## src/rtl/vga_timing_pkg.sv

```systemverilog
// 640x480@60 timing constants and monitor state encoding, shared by the
// receive monitor and the sync generator.
package vga_timing_pkg;

    localparam logic [9:0] H_TOTAL      = 10'd800;
    localparam logic [9:0] H_ACTIVE     = 10'd640;
    localparam logic [9:0] H_SYNC_START = 10'd656;
    localparam logic [9:0] V_TOTAL      = 10'd525;
    localparam logic [9:0] V_ACTIVE     = 10'd480;
    localparam logic [9:0] V_SYNC_START = 10'd490;
    localparam logic [9:0] H_TIMEOUT    = 10'd1023;

    typedef enum logic [1:0] {
        SEARCH = 2'd0,
        TRACK  = 2'd1,
        LOCKED = 2'd2
    } vga_state_e;

endpackage

```

## src/rtl/vga_sync_edge.sv

```systemverilog
// Polarity-corrected leading-edge detector for one sampled sync pin.
module vga_sync_edge #(
    parameter int ACTIVE_LOW = 1
) (
    input  logic clk,
    input  logic reset,
    input  logic sync_raw,
    output logic rise
);

    localparam logic POL = (ACTIVE_LOW != 0);

    logic prev_raw;

    // Resets to the same raw value as the cleared sample register, so
    // releasing reset never fabricates an edge.
    always_ff @(posedge clk or posedge reset) begin
        if (reset) prev_raw <= 1'b0;
        else       prev_raw <= sync_raw;
    end

    assign rise = (sync_raw ^ POL) & ~(prev_raw ^ POL);

endmodule

```

## src/rtl/vga_rx_monitor.sv

```systemverilog
// VGA receive monitor: recovers pixel position from sampled syncs, checks
// line/frame timing, locks after consecutive good frames, checksums frames.
module vga_rx_monitor
    import vga_timing_pkg::*;
#(
    parameter int SYNC_ACTIVE_LOW = 1,
    parameter int LOCK_FRAMES     = 2
) (
    input  logic        clk,
    input  logic        reset,
    input  logic [7:0]  vga_in,
    output logic [9:0]  rx_x,
    output logic [9:0]  rx_y,
    output logic        rx_active,
    output logic [5:0]  rgb_out,
    output logic        locked,
    output logic        frame_done,
    output logic [15:0] frame_sum,
    output logic [7:0]  err_count
);

    localparam logic [7:0] LOCK_N = 8'(LOCK_FRAMES);

    logic [7:0]  samp;
    logic        hs_edge, vs_edge;
    vga_state_e  state, state_nxt;
    logic [9:0]  hcnt, vcnt, v_lines;
    logic [9:0]  x_q, y_q, x_nxt, y_nxt;
    logic        first_hs, frame_bad;
    logic [7:0]  good_cnt;
    logic [15:0] run_sum;
    logic        tracking, line_err, tmo_err, vframe_err, err, frame_good;

    always_ff @(posedge clk or posedge reset) begin
        if (reset) samp <= 8'd0;
        else       samp <= vga_in;
    end

    vga_sync_edge #(.ACTIVE_LOW(SYNC_ACTIVE_LOW)) u_hs_edge (
        .clk(clk), .reset(reset), .sync_raw(samp[7]), .rise(hs_edge)
    );
    vga_sync_edge #(.ACTIVE_LOW(SYNC_ACTIVE_LOW)) u_vs_edge (
        .clk(clk), .reset(reset), .sync_raw(samp[3]), .rise(vs_edge)
    );

    assign rgb_out = {samp[0], samp[4], samp[1], samp[5], samp[2], samp[6]};

    // Position of the pixel currently in the sample stage.
    always_comb begin
        x_nxt = x_q;
        y_nxt = y_q;
        if (hs_edge) begin
            x_nxt = H_SYNC_START;
        end else if (x_q == H_TOTAL - 10'd1) begin
            x_nxt = 10'd0;
            y_nxt = (y_q == V_TOTAL - 10'd1) ? 10'd0 : y_q + 10'd1;
        end else begin
            x_nxt = x_q + 10'd1;
        end
        if (vs_edge) y_nxt = V_SYNC_START;
    end

    assign tracking  = (state != SEARCH);
    assign rx_x      = tracking ? x_nxt : 10'd0;
    assign rx_y      = tracking ? y_nxt : 10'd0;
    assign rx_active = tracking && (x_nxt < H_ACTIVE) && (y_nxt < V_ACTIVE);

    // hs_edge is folded into the line count before the frame-length check.
    assign v_lines    = (hs_edge && vcnt != 10'h3FF) ? vcnt + 10'd1 : vcnt;
    assign line_err   = hs_edge && !first_hs && (hcnt + 10'd1 != H_TOTAL);
    assign tmo_err    = (hcnt == H_TIMEOUT);
    assign vframe_err = vs_edge && (v_lines != V_TOTAL);
    assign err        = tracking && (line_err || tmo_err || vframe_err);
    assign frame_good = vs_edge && !frame_bad && !err;

    always_comb begin
        state_nxt = state;
        unique case (state)
            SEARCH:  if (vs_edge) state_nxt = TRACK;
            TRACK: begin
                if (err)
                    state_nxt = SEARCH;
                else if (frame_good && (good_cnt + 8'd1 >= LOCK_N))
                    state_nxt = LOCKED;
            end
            LOCKED:  if (err) state_nxt = SEARCH;
            default: state_nxt = SEARCH;
        endcase
    end

    always_ff @(posedge clk or posedge reset) begin
        if (reset) begin
            state      <= SEARCH;
            locked     <= 1'b0;
            hcnt       <= 10'd0;
            vcnt       <= 10'd0;
            x_q        <= 10'd0;
            y_q        <= 10'd0;
            first_hs   <= 1'b1;
            frame_bad  <= 1'b0;
            good_cnt   <= 8'd0;
            run_sum    <= 16'd0;
            frame_sum  <= 16'd0;
            frame_done <= 1'b0;
            err_count  <= 8'd0;
        end else begin
            state     <= state_nxt;
            locked    <= (state_nxt == LOCKED);
            x_q       <= x_nxt;
            y_q       <= y_nxt;
            hcnt      <= hs_edge ? 10'd0 : (tmo_err ? hcnt : hcnt + 10'd1);
            vcnt      <= vs_edge ? 10'd0 : v_lines;
            frame_bad <= vs_edge ? 1'b0 : (frame_bad | err);

            if (state == SEARCH) first_hs <= 1'b1;
            else if (hs_edge)    first_hs <= 1'b0;

            if (state != TRACK)  good_cnt <= 8'd0;
            else if (frame_good) good_cnt <= good_cnt + 8'd1;

            if (vs_edge) begin
                frame_sum <= run_sum;
                run_sum   <= 16'd0;
            end else if (rx_active) begin
                run_sum   <= run_sum + {10'd0, rgb_out};
            end

            frame_done <= locked && frame_good;

            if (err && err_count != 8'hFF) err_count <= err_count + 8'd1;
        end
    end

endmodule

```

## config.mk

```make
export PLATFORM = ihp-sg13g2
export DESIGN_NAME = vga_rx_monitor
export DESIGN_NICKNAME = d
export VERILOG_FILES = /design/src/rtl/vga_timing_pkg.sv /design/src/rtl/vga_sync_edge.sv /design/src/rtl/vga_rx_monitor.sv
export SDC_FILE = /design/constraint.sdc
export NUM_CORES = 1
export LEC_CHECK = 0
export BUFFER_PORTS_ARGS = -buffer_cell sg13g2_buf_2
export CORE_UTILIZATION = 55
export CTS_CLUSTER_SIZE = 4
export DETAILED_ROUTE_END_ITERATION = 8
export GPL_TIMING_DRIVEN = 0
export PLACE_DENSITY_LB_ADDON = 0.12
export SYNTH_ARGS = -nofsm -noshare
export SYNTH_HDL_FRONTEND = slang
export SYNTH_SLANG_ARGS = --single-unit
```

## constraint.sdc

```tcl
create_clock -name clk -period 2.75 [get_ports clk]
set_input_delay 0.275 -clock clk [delete_from_list [all_inputs] [get_ports clk]]
set_output_delay 0.275 -clock clk [all_outputs]
set_load 0.01 [all_outputs]
```

==> metrics.md <==
| Metric | Value |
|---|---|
| Die width | `about 170 um` |
| Max-fanout violation count | `1` |
| Violated checks | `fanout limit` |
| HPWL after DPL | `13340 um` |
| Final setup vio count | `0` |
| Initial antenna violation count | `0` |
| Die Y-Extent | `168.4 um` |
| Hold Path End | `u_hs_edge.prev_raw` |
| Area growth syn-to-layout | `14.04%` |
| Unrepaired setup endpoints after global routing | `false` |
| Post-synth top area share | `0.5157` |
| Synth area leaders | `dfrbpq_1 52%, nor2_1 4.9%, mux2_1 4.6%, nand2_1 3.9%, xnor2_1 3.6%` |
| Metal4 Routed Length | `453 um` |
| Antenna cells | `0` |
| WL/cell | `24.78 um` |
| Worst setup SP type | `flop` |
| TritonCTS buffer count | `17` |
| Fin crit period | `2.122 ns` |
| Max Cap Viol | `0` |
| Share of cells above drive strength 1 | `0.1362` |
| DR pass1 iterations | `8` |
| Hold Startpoint | `samp[7]` |
| Status | `complete, but fails checks` |
| Crit path kind | `flop to output port` |
| CTS tree | `done` |
| IO Port Bufs | `62` |
| Crit. End Element | `output port` |
| Metal2 Wirelength | `9755 um` |
| Slew Limit Fails | `0` |
| Leak | `433.3 nW` |
| Yosys cell types | `33` |
| Metal3 Routed Length | `7260 um` |
| Setup Skew | `0.004347 ns` |
| Synthesized Nets | `586` |
| Via density | `6.206` |
| Post-synthesis sequential area ratio | `0.5157` |
| Tightest Pin Transition | `0.3519 ns` |
| Top_reg_cell synth | `dfrbpq_1` |
| Final Cycle Share | `0.7718` |
| Reg clk slew, reported paths | `0.04 ns` |
| Slew margin rel. | `0.8596` |
| Nets@finish | `708` |
| Gpl congestion | `~0.5` |
| Synthesized cell area | `between 0.009 and 0.01 mm2` |
| Largest net degree at the start of global routing | `17` |
| Number of global-route vias before repair | `~4400` |
| Routed WL | `17470 um` |
| YS warnings | `1` |
| Synthesized instance count | `between 500 and 600` |
| Peak Freq | `471.1 MHz` |
| Initial Utilization | `0.5726` |
| Placed instance count | `roughly 670` |
| Worst EP arrival | `1.85 ns` |
| Fin cells | `705` |
| Remaining DRCs | `0` |
| Crit Path Max Fanout | `8` |
| R2R depth | `12` |
| CTS Buffer Depth | `2` |
| CORE AREA | `0.01709 mm2` |
| Hold Path Class | `flop to flop` |
| Most frequent cell after synthesis | `dfrbpq_1` |
| # Taps | `0` |
| Die area | `around 0.028 mm2` |
| Antenna-violating nets left | `0` |
| Iteration-0 DRC Markers | `250` |
| Reg-to-Reg End | `run_sum[7]` |
| Number of synthesized register bits | `103` |
| Mean Syn Cell Area | `16.99 um2` |
| H-tree levels | `4` |
| Cell row count | `34` |
| Root Driver | `buf_4` |
| Hold_ws | `about 0.24 ns` |
| Setup Total Neg Slack | `0 ns` |
| Final Hold Fails | `0` |
| FF-to-FF setup slack | `0.74 ns` |
| Sink Count | `between 100 and 150` |
| Worst Hold Depth | `0` |
| Top cells by count, synth | `103 x dfrbpq_1, 66 x nor2_1, 53 x nand2_1` |
| Global-route wire length before repair | `28270 um` |
| GRT Overall Usage | `0.08534` |
| CP required | `2.48 ns` |
| I/O pins | `63` |
| Worst r2r src | `x_q[0]` |
| Core Util, Final | `0.6530` |
| Leading area contributor after synthesis | `dfrbpq_1` |
| Overall power | `roughly 3.3 mW` |
| Worst skew pair latency | `0.34 ns` |
| Global route overflow | `0` |
| Vias | `4375` |
| Peak VDD IR | `2489 uV` |
| PD cells | `294.1 mW/mm2` |
==> state kept, by name, summed over array words and instances (netlist names) <==
register / count
y_q: 10
run_sum: 16
vcnt: 10
first_hs: 1
frame_sum: 16
locked: 1
x_q: 10
state: 1
err_count: 8
frame_bad: 1
samp: 8
u_vs_edge.prev_raw: 1
good_cnt: 8
hcnt: 10
frame_done: 1
u_hs_edge.prev_raw: 1
==> worst max-delay path: stages, from the launching register on <==
cell and delay [ns]:
dfrbpq_1 0.19, buf_8 0.08, and4_1 0.18, buf_8 0.09, nand4_1 0.21, o21ai_1 0.15, nand3_1 0.17, or3_1 0.20
buf_8 0.10, inv_4 0.05, buf_2 0.09
==> placed cells by master, fill, tap and decap left out, types with 5 or more instances in the layout <==
cell,Yosys,final
a21o_1,5,5
a21oi_1,26,26
a22oi_1,5,5
and2_1,24,24
and3_1,11,11
and4_1,9,9
buf_1,26,59
buf_2,4,66
buf_8,3,19
dfrbpq_1,103,103
dlygate4sd3_1,0,8
inv_1,26,35
mux2_1,25,25
nand2_1,53,53
nand2b_1,8,8
nand3_1,26,26
nand4_1,16,16
nor2_1,66,66
nor2b_1,7,7
nor3_1,35,35
nor4_1,5,5
o21ai_1,29,29
or3_1,5,5
xnor2_1,24,24
xor2_1,14,14
==> through the flow <==
stage / area (um2) / setup WS (ns)
after floorplan: 9785 / 0.4954
after global placement: 10350 / -0.2235
after detailed placement: 10590 / 0.7788
after CTS: 11030 / 0.6273
after global routing: 11160 / 0.4538
final: 11160 / 0.6275
==> power breakdown <==
group,switching (mW),internal [mW],total (mW)
Clock,0.370,0.449,0.819
Combinational,0.160,0.125,0.285
Sequential,0.0563,2.12,2.18
==> metal layers <==
layer | GRT usage | share of wire
Metal2 | 0.2235 | 0.56
Metal3 | 0.1277 | 0.42
Metal4 | 0.001124 | 0.026
Metal5 | 0 | 0
==> layout make-up <==
type	instances	area, um2
plain buffers	36	370.1
flip-flops and latches	103	5046
clock buffers	17	391.9
repair buffers	103	932.6
clock inverters	9	48.99
multi-input cells	410	4217
inverters	27	152.4
fillers	844	5929
==> logic make-up after synthesis <==
| group | after synthesis | synth area share |
|---|---|---|
| flops | 103 | 0.5157 |
| mux | 25 | 0.04636 |
| xor+xnor | 38 | 0.05637 |
| buf+inv | 63 | 0.05340 |
| compound gates | 69 | 0.06896 |
| simple gates | 278 | 0.2592 |
==> worst max-delay path by stage <==
stage            start      endpoint  slack (ns)  depth (start not counted)
3_3_place_gp     reset       samp[2]       -0.22                          2
3_5_place_dp    x_q[0]    run_sum[7]        0.78                         12
2_1_floorplan    reset  err_count[0]        0.50                          1
4_1_cts         x_q[0]     rx_active        0.63                         10
5_1_grt        samp[7]     rx_active        0.45                          9
6_report        x_q[0]     rx_active        0.63                         10
==> repair_timing <==
action | CTS | global route
setup buffers | 0 | 0
endpoints found under the setup margin | 0 | 0
resized for setup | 0 | 0
hold buffers | 0 | 8
endpoints found under the hold margin | 0 | 8
No activity file was read; power rests on OpenSTA's default activity.
